<file path="config.mk">
export PLATFORM = ihp-sg13g2
export DESIGN_NAME = bus_xfer_ctrl
export DESIGN_NICKNAME = d
export VERILOG_FILES = /design/src/rtl/bus_xfer_ctrl_pkg.sv /design/src/rtl/bus_xfer_ctrl_onehot_dec.sv /design/src/rtl/bus_xfer_ctrl.sv
export SDC_FILE = /design/constraint.sdc
export NUM_CORES = 1
export LEC_CHECK = 0
export BUFFER_PORTS_ARGS = -buffer_cell sg13g2_buf_2
export CAP_MARGIN = 20
export CORE_AREA = 25 25 125 128
export CTS_CLUSTER_SIZE = 7
export DETAILED_ROUTE_END_ITERATION = 7
export DIE_AREA = 0 0 150 153
export GPL_ROUTABILITY_DRIVEN = 1
export PLACE_DENSITY = 0.86
export SYNTH_ARGS = -nofsm -noshare
export SYNTH_HDL_FRONTEND = slang
export SYNTH_SLANG_ARGS = --single-unit
</file>
<file path="constraint.sdc">
create_clock -name clock -period 1.3 [get_ports clock]
set_clock_uncertainty 0.2 [all_clocks]
set_input_delay 0.065 -clock clock [delete_from_list [all_inputs] [get_ports clock]]
set_output_delay 0.065 -clock clock [all_outputs]
set_load 0.005 [all_outputs]
</file>
<file path="src/rtl/bus_xfer_ctrl_pkg.sv">
// Shared constants, state encoding and request type for the bus transfer controller.
// Also holds the request legality rule used when a request is accepted.
package bus_xfer_ctrl_pkg;

    localparam int NREGS_DEF  = 16;
    localparam int DATA_W_DEF = 32;
    localparam int SEL_W      = 4;
    localparam int CNT_W      = 8;

    localparam logic [2:0] ST_IDLE  = 3'd0;
    localparam logic [2:0] ST_DRIVE = 3'd1;
    localparam logic [2:0] ST_WRITE = 3'd2;
    localparam logic [2:0] ST_DONE  = 3'd3;
    localparam logic [2:0] ST_ERR   = 3'd4;

    typedef struct packed {
        logic             imm;
        logic [SEL_W-1:0] src;
        logic [SEL_W-1:0] dst;
    } req_t;

    // The source index only matters on the register path; the immediate path ignores it.
    function automatic logic req_legal(input req_t r, input int nregs);
        logic [SEL_W:0] lim;
        logic           dst_ok;
        logic           src_ok;
        lim    = (SEL_W+1)'(nregs);
        dst_ok = ({1'b0, r.dst} < lim);
        src_ok = ({1'b0, r.src} < lim) && (r.src != r.dst);
        return dst_ok && (r.imm || src_ok);
    endfunction

endpackage

</file>
<file path="src/rtl/bus_xfer_ctrl_onehot_dec.sv">
// Binary-index to one-hot decoder with a global enable.
module onehot_dec #(
    parameter int N     = 16,
    parameter int SEL_W = 4
) (
    input  logic             i_en,
    input  logic [SEL_W-1:0] i_sel,
    output logic [N-1:0]     o_onehot
);

    genvar gi;
    generate
        for (gi = 0; gi < N; gi++) begin : g_bit
            assign o_onehot[gi] = i_en && (i_sel == SEL_W'(gi));
        end
    endgenerate

endmodule

</file>
<file path="src/rtl/bus_xfer_ctrl.sv">
// Single-transfer bus controller: one source drives the bus for two cycles while
// the destination register is write-enabled in the second cycle.
module bus_xfer_ctrl
    import bus_xfer_ctrl_pkg::*;
#(
    parameter int NREGS  = NREGS_DEF,
    parameter int DATA_W = DATA_W_DEF
) (
    input  logic              clock,
    input  logic              clear,
    input  logic              start,
    input  logic              imm_sel,
    input  logic [SEL_W-1:0]  src_sel,
    input  logic [SEL_W-1:0]  dst_sel,
    input  logic [DATA_W-1:0] imm_data,
    output logic [NREGS-1:0]  reg_out,
    output logic [NREGS-1:0]  reg_in,
    output logic              temp_out,
    output logic [DATA_W-1:0] temp_data,
    output logic              busy,
    output logic              done,
    output logic              err,
    output logic [CNT_W-1:0]  xfer_count
);

    logic [2:0]        r_state;
    logic [2:0]        w_state_next;
    req_t              r_req;
    req_t              w_req_in;
    logic              w_legal;
    logic [DATA_W-1:0] r_temp_data;
    logic [CNT_W-1:0]  r_count;
    logic              w_src_phase;
    logic              w_accept;

    assign w_req_in = '{imm: imm_sel, src: src_sel, dst: dst_sel};
    assign w_legal  = req_legal(w_req_in, NREGS);
    assign w_accept = (r_state == ST_IDLE) && start;

    always_comb begin
        w_state_next = r_state;
        case (r_state)
            ST_IDLE:  if (start) w_state_next = w_legal ? ST_DRIVE : ST_ERR;
            ST_DRIVE: w_state_next = ST_WRITE;
            ST_WRITE: w_state_next = ST_DONE;
            ST_DONE:  w_state_next = ST_IDLE;
            ST_ERR:   w_state_next = ST_IDLE;
            default:  w_state_next = ST_IDLE;
        endcase
    end

    always_ff @(posedge clock) begin
        if (clear) begin
            r_state     <= ST_IDLE;
            r_req       <= '0;
            r_temp_data <= '0;
            r_count     <= '0;
        end else begin
            r_state <= w_state_next;
            if (w_accept) begin
                r_req       <= w_req_in;
                r_temp_data <= imm_data;
            end
            // Count is committed as DONE is left; the 8-bit add wraps naturally.
            if (r_state == ST_DONE) begin
                r_count <= r_count + 1'b1;
            end
        end
    end

    assign w_src_phase = (r_state == ST_DRIVE) || (r_state == ST_WRITE);

    onehot_dec #(.N(NREGS), .SEL_W(SEL_W)) u_src_dec (
        .i_en     (w_src_phase && !r_req.imm),
        .i_sel    (r_req.src),
        .o_onehot (reg_out)
    );

    onehot_dec #(.N(NREGS), .SEL_W(SEL_W)) u_dst_dec (
        .i_en     (r_state == ST_WRITE),
        .i_sel    (r_req.dst),
        .o_onehot (reg_in)
    );

    assign temp_out   = w_src_phase && r_req.imm;
    assign temp_data  = r_temp_data;
    assign busy       = (r_state != ST_IDLE);
    assign done       = (r_state == ST_DONE);
    assign err        = (r_state == ST_ERR);
    assign xfer_count = r_count;

endmodule

</file>
==> results of run 1 <==
==> registers in the layout, indices dropped and copies added (netlist names) <==
name,cells
r_req,9
r_state,3
temp_data,32
xfer_count,8
==> cells by family (layout without fill, tap and decap cells) <==
family | Yosys count | count (layout)
xor+xnor | 10 | 10
buf+inv | 29 | 226
other cells | 1 | 52
simple gates | 169 | 169
compound gates | 43 | 43
flops | 52 | 52
==> cell usage after synthesis (all sizes together) <==
cell / number / share of area
inv: 13 / 0.015
nand2: 90 / 0.14
or4: 2 / 0.0069
tiehi: 1 / 0.0015
a22oi: 1 / 0.0023
nor2b: 11 / 0.021
buf: 16 / 0.043
a221oi: 1 / 0.0030
xor2: 2 / 0.0061
nand3b: 1 / 0.0027
nand2b: 4 / 0.0076
dfrbpq: 52 / 0.54
and3: 2 / 0.0053
nor2: 32 / 0.049
a21oi: 41 / 0.078
and2: 8 / 0.015
xnor2: 8 / 0.024
nor3: 10 / 0.022
nand3: 3 / 0.0057
nor4: 6 / 0.018
==> critical path, stage by stage, from the launching register on <==
cell	delay [ns]
dfrbpq_2	0.21
xor2_1	0.15
nand2_2	0.12
or4_2	0.26
nor2_1	0.08
buf_2	0.09
==> layer usage <==
layer,up-vias,wire [um],global-route usage
Metal5,-,0,0
Metal4,0,211,0
Metal3,56,5300,0.109
Metal2,1251,7790,0.211
Metal1,1461,-,-
==> power groups by stage <==
stage          Clock (mW)  Combinational [mW]  Sequential [mW]
2_1_floorplan           0               0.244             2.36
3_3_place_gp            0               0.402             2.36
4_1_cts             0.627               0.520             2.34
5_1_grt             0.686               0.598             2.34
6_report            0.602               0.545             2.34
3_5_place_dp            0               0.415             2.37
==> placed cells by master, fill, tap and decap left out <==
| master | synthesis | layout |
|---|---|---|
| buf_2 | 4 | 127 |
| nand2_1 | 89 | 86 |
| tiehi | 1 | 52 |
| dfrbpq_1 | 52 | 50 |
| dlygate4sd3_1 | 0 | 43 |
| a21oi_1 | 41 | 40 |
| nor2_1 | 32 | 27 |
| buf_1 | 6 | 26 |
| inv_1 | 13 | 17 |
| buf_4 | 2 | 13 |
| nor2b_1 | 11 | 10 |
| xnor2_1 | 8 | 8 |
| and2_1 | 8 | 7 |
| nor3_1 | 8 | 6 |
| nor2_2 | 0 | 5 |
| nor3_2 | 2 | 4 |
| nand2_2 | 1 | 4 |
| nand2b_1 | 4 | 4 |
| nor4_2 | 2 | 4 |
| nand3_1 | 3 | 3 |
| xor2_1 | 2 | 2 |
| and3_1 | 2 | 2 |
| or4_2 | 2 | 2 |
| nor4_1 | 4 | 2 |
| dfrbpq_2 | 0 | 2 |
| nand3b_1 | 1 | 1 |
| nor2b_2 | 0 | 1 |
| and2_2 | 0 | 1 |
| a221oi_1 | 1 | 1 |
| a22oi_1 | 1 | 1 |
| a21oi_2 | 0 | 1 |
==> final cells by class <==
cell class | instances | share of cell area
clock buffers | 9 | 0.0180
clock inverters | 4 | 0.00300
inverters | 13 | 0.00975
multi-input cells | 222 | 0.276
flip-flops and latches | 52 | 0.351
tie cells | 52 | 0.0520
repair buffers | 200 | 0.289
==> worst paths after layout <==
check	startpoint	to	slack, ns	depth (start not counted)
worst max-delay path	r_state[1]$_SDFFE_PP0P_	reg_out[3]	-0.1	5
worst min register to register	temp_data[4]$_SDFFE_PP0P_	temp_data[4]$_SDFFE_PP0P_	0.1	2
worst min-delay path	temp_data[4]$_SDFFE_PP0P_	temp_data[4]$_SDFFE_PP0P_	0.1	2
worst max register to register	r_state[1]$_SDFFE_PP0P_	temp_data[18]$_SDFFE_PP0P_	-0.04	7
==> what timing repair did <==
| item | in CTS | in global routing |
|---|---|---|
| hold buffers | 43 | 0 |
| hold endpoints to repair | 43 | 0 |
| pin swaps | 9 | 8 |
| gates resized for setup | 6 | 18 |
| endpoints found under the setup margin | 32 | 68 |
| setup buffers | 10 | 7 |
==> per-stage QoR <==
step | hold WS [ns] | cell area [um2] | cells | utilization
after floorplan | -0.0292 | 5130 | 355 | -
after global placement | 0.0334 | 6200 | 482 | 0.635
after detailed placement | 0.0389 | 6200 | 482 | 0.635
after CTS | 0.102 | 7140 | 548 | 0.732
after global routing | 0.113 | 7260 | 552 | 0.743
final | 0.0981 | 7260 | 552 | 0.743
==> results.md, run 1 <==
* Sw frac at 0.188
* Die area at 23000 um2
* Slew headroom at 0.881
* I/O pins at 120
* Power share of the sequential group at 0.671
* Final setup TNS at -1.29 ns
* Critical Path Fanout Max at 5
* Crit path DAT at 1.13 ns
* Multi-input logic area at 2010 um2
* Layout area overhead at 52.5%
* Max-fanout violation count at 0
* Cell Area, Synth at 4760 um2
* DRT Pass-1 Iters at 4
* RSZ-0062 raised after global routing: true
* DR WL/cell at 24.1 um
* Clk buf depth at 2
* DR vias at 2768
* Post-synthesis mux area share at 0
* Yosys warning count at 1
* Std-Cell Rows at 26
* Register area at 2550 um2
* Fillers at 433
* Total CTS buffers at 9
* GR Util All Layers at 0.0775
* Power Density at 480 nW/um2
* Highest Clock Rate at 715 MHz
* Hpwl dp at 9.92 mm
* Post-synthesis simple-gate area fraction at 0.292
* DP Worst Slack at 0.0447 ns
* Critical path launch point type: flop
* Share of cells above drive strength 1 at 0.297
* GP Congestion at 0.564
* Period utilisation layout at 1.08
* Final Power at 3.48 mW
* Setup CP Type: reg -> out
* Htree depth at 3
* Crit path capture type: output port
* Clock transition at path regs at 0.05 ns
* WL final at 13.3 mm
* Critical Path RT at 1.03 ns
* Clock latency at the later pin of the worst-skew pair at 0.23 ns
* Worst hold path type: reg -> reg
* Post-synthesis compound-gate area fraction at 0.0835
* Max Cap Viol at 0
* Total gr overflow at 0
* Failing checks: setup timing
* Distinct cells, synth at 26
* Final setup fails at 25
* Initial antenna violation count at 0
* Comb pwr share at 0.156
* Fin. Hold Viols at 0
* # DRC at 0
* First-pass GRT wire length at 19.5 mm
* XOR/XNOR share of the synthesized area at 0.0305
* Int Power at 2.83 mW
* Die Span Y at 153 um
* Core Area at 9770 um2
* Synth Instances at 304
* Worst-Margin Slew at 0.297 ns
* Vias/cell at 5.01
* Clock power frac at 0.173
* Lkg Pwr at 211 nW
* Max-slew violation count at 0
* Largest net degree at the start of global routing at 9
* Worst vdd ir at 0.00690 V
* PortBufs at 119
* Register area share after synthesis at 0.535
* ANT nets after route at 0
* #FFs+latches synth at 52
* Status: complete, but fails checks
* Switching power at 654 uW
* Clock Sinks at 52
* ANT cells at 0
* Mean Syn Cell Area at 15.7 um2
* Initial Util at 0.487
* CTS tree: built
* Vias in the first global route at 2751
* DRT iter0 DRCs at 176
* TAP cells at 0
* Root buffer cell: buf_4
* Nets@finish at 594
* Worst setup margin at -0.0986 ns
* Final min period at 1.40 ns
* X dimension of the die at 150 um
* Main combinational cell family by area after synthesis: simple AND/OR/NAND/NOR gates
Power figures use the tool's default switching activity.
==> run 2: changes to the inputs <==
Settings changed: CORE_AREA 25 25 125 128 to 25 25 115 140, DIE_AREA 0 0 150 153 to 0 0 140 165, PLACE_DENSITY 0.86 to 0.85.
==> run 2 against run 1 <==
The run still ends with setup timing unresolved. Critical path type unchanged. Worst setup slack lost 0.086 ns. Power grew 12%. First-iteration DRC count grew 28%. Final cell count grew 3.3%. Hold slack lost 0.0023 ns. Sequential cell count is the same. Sequential power is essentially flat. Critical path depth grew 3.
==> results.md, run 2 (synthesis results as in run 1) <==
* DR vias at 3136 (+13%)
* DRT iter0 DRCs at 226 (+28%)
* Crit path capture type: output port
* Nets@finish at 612 (+3.0%)
* Die area at 23100 um2 (+0.65%)
* Status: complete, but fails checks
* Register area at 2550 um2 (unchanged)
* Die Span Y at 165 um (+7.8%)
* Std-Cell Rows at 30 (+15%)
* TAP cells at 0 (unchanged)
* Comb pwr share at 0.232 (+0.076)
* Crit-path cells: buf_1, buf_2, nor2b_2, buf_1, nand3_1, buf_1, nor3_2, buf_2
* Failing checks: setup timing
* Final setup TNS at -5.61 ns (-4.32 ns)
* Max Cap Viol at 0 (unchanged)
* Core Area at 10100 um2 (+3.7%)
* Hpwl dp at 9.75 mm (-1.8%)
* Period utilisation layout at 1.14 (+0.0662)
* Total CTS buffers at 9 (unchanged)
* Power share of the sequential group at 0.605 (-0.066)
* Setup CP Type: reg -> out
* GR Util All Layers at 0.0818 (+0.00434)
* Switching power at 830 uW (+27%)
* Flip-flop count of the largest register after layout at 32 (unchanged)
* Clock power frac at 0.163 (-0.010)
* Vias in the first global route at 2830 (+2.9%)
* Most frequent cells in the layout: buf_2 (130), nand2_2 (70), tiehi (52), dfrbpq_1 (50), dlygate4sd3_1 (43)
* Fin. Hold Viols at 0 (unchanged)
* Worst hold path type: reg -> reg
* Largest net degree at the start of global routing at 9 (unchanged)
* Max incr delay on CP at 0.21 ns (-0.05 ns)
* Clock transition at path regs at 0.05 ns (about the same)
* Worst-Margin Slew at 0.319 ns (+0.0211 ns)
* Slowest stage cell, crit path: dfrbpq_2
* Int Power at 3.05 mW (+7.9%)
* PortBufs at 119 (unchanged)
* Power Density at 461 nW/um2 (-4.0%)
* Fillers at 348 (-20%)
* Multi-input logic area at 2520 um2 (+26%)
* Critical Path Fanout Max at 3 (-2)
* I/O pins at 120 (unchanged)
* ANT cells at 0 (unchanged)
* Share of cells above drive strength 1 at 0.533 (+0.236)
* Placed cell area at 6230 um2 (+0.50%)
* Root buffer cell: buf_4
* DRT Pass-1 Iters at 4 (unchanged)
* Finished Cell Area at 8430 um2 (+16%)
* Most common cell after layout, fill and taps aside: buf_2
* Vias/cell at 5.50 (+9.7%)
* Clock latency at the later pin of the worst-skew pair at 0.24 ns (about the same)
* Clock Sinks at 52 (unchanged)
* Lkg Pwr at 193 nW (-8.3%)
* Most used cell, CP: buf_1
* RSZ-0062 raised after global routing: true
* Highest Clock Rate at 674 MHz (-5.8%)
* GP Congestion at 0.527 (-6.6%)
* Post-Place Cells at 482 (unchanged)
* Clk buf depth at 2 (unchanged)
* Critical Path RT at 1.03 ns (about the same)
* # DRC at 0 (unchanged)
* CTS tree: built
* First-pass GRT wire length at 20.3 mm (+4.4%)
* DR WL/cell at 28.6 um (+19%)
* Critical path launch point type: flop
* Final min period at 1.48 ns (+0.0860 ns)
* Initial Util at 0.470 (-0.0173)
* ANT nets after route at 0 (unchanged)
* X dimension of the die at 140 um (-6.7%)
* Worst hold slack at 0.0958 ns (-0.00231 ns)
* Layout area overhead at 77.2%
* Fin cells at 570 (+3.3%)
* Total gr overflow at 0 (unchanged)
* Htree depth at 3 (unchanged)
* Initial antenna violation count at 0 (unchanged)
* Crit path DAT at 1.22 ns (+0.09 ns)
* Slew headroom at 0.873 (-0.00839)
* Utilization after layout at 0.833 (+0.0894)
* WL final at 16.3 mm (+22%)
* Max-slew violation count at 0 (unchanged)
* Max-fanout violation count at 0 (unchanged)
* Sw frac at 0.214 (+0.0261)
* Worst setup margin at -0.185 ns (-0.0860 ns)
* Final setup fails at 80 (+220%)
* Worst vdd ir at 0.00782 V (+13%)
[run 2: worst max-delay path: cells and delay by family, from the launching register on]
family	cells	cell delay, ns
buffers and inverters	5	0.49
flip-flops	1	0.21
AND/OR/NAND/NOR	3	0.29
[run 2: through the flow]
step           total power [mW]  worst slack [ns]
5_1_grt                    4.02            -0.276
2_1_floorplan              2.60             0.216
4_1_cts                    3.51           -0.0688
6_report                   3.89            -0.185
3_5_place_dp               2.79            0.0423
3_3_place_gp               2.78             0.108
[run 2: path summary, 6_finish.rpt]
kind / from / end / slack [ns] / cells after the start
setup / recovery: r_state[0]$_SDFFE_PP0P_ / reg_in[4] / -0.18 / 8
setup reg to reg: r_state[0]$_SDFFE_PP0P_ / xfer_count[6]$_SDFFE_PP0P_ / -0.11 / 9
hold reg to reg: temp_data[20]$_SDFFE_PP0P_ / temp_data[20]$_SDFFE_PP0P_ / 0.1 / 2
hold / removal: temp_data[20]$_SDFFE_PP0P_ / temp_data[20]$_SDFFE_PP0P_ / 0.1 / 2
[run 2: power by group through the flow]
stage / sequential (mW) / combinational [mW] / clock, mW
finish: 2.35 / 0.901 / 0.634
global route: 2.36 / 0.960 / 0.709
CTS: 2.34 / 0.551 / 0.624
detailed placement: 2.37 / 0.425 / 0
global placement: 2.36 / 0.414 / 0
floorplan: 2.36 / 0.244 / 0
[run 2: layout make-up]
| class | instances | share of cell area |
|---|---|---|
| clock buffers | 9 | 0.0155 |
| multi-input cells | 222 | 0.299 |
| inverters | 13 | 0.00882 |
| tie cells | 52 | 0.0448 |
| repair buffers | 218 | 0.327 |
| clock inverters | 4 | 0.00258 |
| flip-flops and latches | 52 | 0.303 |
[run 2: routing by layer]
layer / vias up / share of wire / track usage / routed length [um]
Metal3: 165 / 0.35 / 0.104 / 5700
Metal5: - / 0 / 0 / 0
Metal1: 1503 / - / - / -
Metal4: 0 / 0.067 / 0.00289 / 1090
Metal2: 1468 / 0.58 / 0.240 / 9500
[run 2: repair_timing]
item / CTS / global route
endpoints found under the hold margin: 43 / 0
pin swaps: 11 / 66
setup buffers: 14 / 20
hold buffers: 43 / 0
setup endpoints to repair: 32 / 77
resized for setup: 15 / 178
==> run 3: changes to the inputs <==
Settings changed: CORE_AREA 25 25 115 140 to 18 18 108 133, DIE_AREA 0 0 140 165 to 0 0 126 151.
==> run 3 against run 2 <==
The flow still finishes with violations (setup timing). Sequential cell count did not move. Routed wire length decreased by 22%. Largest power group unchanged. Count of clock-buffer cells in the layout is the same. Sequential share of layout area increased by 4.5 points. Global-route usage increased by 1.1 points. Sequential power about the same. Non-clock buffer count down 17. Via count shrank 10%. Hold slack better by 0.0091 ns. Core utilization down 11 points. Power down 9.7%. Largest cell class is now flip-flops and latches.
==> results.md, run 3 (synthesis results as in run 1) <==
* Period utilisation layout at 1.08 (-0.0576)
* Final min period at 1.41 ns (-0.0749 ns)
* DR vias at 2808 (-10%)
* Max Cap Viol at 0 (unchanged)
* Htree depth at 3 (unchanged)
* Final setup TNS at -2.05 ns (+3.56 ns)
* Power Density at 478 nW/um2 (+3.6%)
* Slowest stage cell, crit path: or4_2
* Largest net degree at the start of global routing at 9 (unchanged)
* Total CTS buffers at 9 (unchanged)
* Max-fanout violation count at 0 (unchanged)
* WL final at 12.7 mm (-22%)
* GR Util All Layers at 0.0932 (+0.0113)
* Std-Cell Rows at 30 (unchanged)
* Vias in the first global route at 2757 (-2.6%)
* Share of cells above drive strength 1 at 0.325 (-0.208)
* Crit-path cells: xor2_1, nand2_2, or4_2, nor3_2, buf_2
* Critical Path Fanout Max at 5 (+2)
* Worst vdd ir at 0.00903 V (+15%)
* DRT iter0 DRCs at 216 (-4.4%)
* X dimension of the die at 126 um (-10%)
* Core Area at 10200 um2 (+0.54%)
* Flip-flop count of the largest register after layout at 32 (unchanged)
* Max incr delay on CP at 0.27 ns (+0.06 ns)
* Vias/cell at 5.08 (-7.7%)
* Hpwl dp at 8.93 mm (-8.4%)
* Metal2 Usage GRT at 0.279 (+0.0398)
* PortBufs at 119 (unchanged)
* ANT cells at 0 (unchanged)
* Clock transition at path regs at 0.05 ns (about the same)
* Total gr overflow at 0 (unchanged)
* Setup CP Type: reg -> out
* Worst setup margin at -0.110 ns (+0.0749 ns)
* Lkg Pwr at 230 nW (+19%)
* Max-slew violation count at 0 (unchanged)
* Critical Path RT at 1.03 ns (about the same)
* Initial Util at 0.468 (-0.00251)
* Failing checks: setup timing
* Critical path launch point type: flop
* Slew headroom at 0.917 (+0.0441)
* Most frequent cells in the layout: buf_2 (128), nand2_1 (86), tiehi (52), dfrbpq_1 (49), dlygate4sd3_1 (43)
* Metal3 usage at 0.114 (+0.00988)
* Root buffer cell: buf_4
* DR WL/cell at 22.9 um (-20%)
* Die Span Y at 151 um (-8.5%)
* Placed cell area at 6220 um2 (-0.20%)
* DRT Pass-1 Iters at 4 (unchanged)
* Nets@finish at 595 (-2.8%)
* I/O pins at 120 (unchanged)
* Layout area overhead at 54.3%
* First-pass GRT wire length at 19.1 mm (-6.1%)
* Final setup fails at 36 (-55%)
* Clk buf depth at 2 (unchanged)
* Clock Sinks at 52 (unchanged)
* Most common cell after layout, fill and taps aside: buf_2
* TAP cells at 0 (unchanged)
* CTS tree: built
* GRT Max-Usage Layer: Metal2
* Worst hold path type: reg -> reg
* Die area at 19000 um2 (-18%)
* Finished Cell Area at 7340 um2 (-13%)
* Initial antenna violation count at 0 (unchanged)
* GP Congestion at 0.550 (+4.3%)
* Crit path DAT at 1.14 ns (-0.08 ns)
* # DRC at 0 (unchanged)
* Status: complete, but fails checks
* RSZ-0062 raised after global routing: true
* Fillers at 467 (+34%)
* Highest Clock Rate at 709 MHz (+5.3%)
* Worst-Margin Slew at 0.208 ns (-0.111 ns)
* Crit path capture type: output port
* Metal4 Use GR at 0.00439 (+0.00150)
* Clock latency at the later pin of the worst-skew pair at 0.23 ns (about the same)
* Fin. Hold Viols at 0 (unchanged)
* ANT nets after route at 0 (unchanged)
run 3: changes by cell type in the layout (fill, tap and decap cells not counted), sizes merged:
cell	before	now
buf	184	167
run 3: through the flow:
stage	util	std cells	total power, mW	setup WS (ns)	hold slack (ns)
global placement	0.611	482	2.77	0.0395	0.0155
floorplan	-	355	2.60	0.216	-0.0292
finish	0.722	553	3.51	-0.110	0.105
CTS	0.714	552	3.49	-0.0961	0.105
global route	0.722	553	3.64	-0.227	0.124
detailed placement	0.611	482	2.79	0.0247	0.0190
run 3: worst max-delay path, delay by kind of cell, from the launching register on:
family,cells,cell delay [ns]
flops,1,0.20
buf+inv,1,0.09
xor+xnor,1,0.15
simple gates,3,0.48
run 3: layer usage:
| metal | part of all wire | wire, um |
|---|---|---|
| Metal5 | 0.00032 | 4 |
| Metal4 | 0.060 | 754 |
| Metal3 | 0.36 | 4580 |
| Metal2 | 0.58 | 7330 |
run 3: where the power goes:
part | internal [mW] | switching (mW) | total (mW)
combinational | 0.289 | 0.278 | 0.568
clock | 0.265 | 0.336 | 0.600
sequential | 2.29 | 0.0494 | 2.34
run 3: cell type report:
class,instances,area (um2),area share
Sequential cell,52,2550,0.348
Clock buffer,9,131,0.0178
Inverter,13,70.8,0.00963
Clock inverter,4,21.8,0.00296
Timing Repair Buffer,201,2140,0.292
Multi-Input combinational cell,222,2050,0.279
Tie cell,52,377,0.0514
run 3: timing repair:
action | 4_1_cts | 5_1_grt
pin swaps | 18 | 11
gates resized for setup | 27 | 13
hold endpoints to repair | 44 | 0
setup buffers | 15 | 5
hold buffers | 43 | 0
setup endpoints to repair | 33 | 73
run 3: final timing paths:
check / from / to / slack, ns / cells after the start
worst max-delay path: r_state[1]$_SDFFE_PP0P_ / reg_out[4] / -0.11 / 5
worst min-delay path: temp_data[27]$_SDFFE_PP0P_ / temp_data[27]$_SDFFE_PP0P_ / 0.10 / 2
worst max register to register: r_state[1]$_SDFFE_PP0P_ / temp_data[14]$_SDFFE_PP0P_ / -0.04 / 7
worst min register to register: temp_data[27]$_SDFFE_PP0P_ / temp_data[27]$_SDFFE_PP0P_ / 0.10 / 2
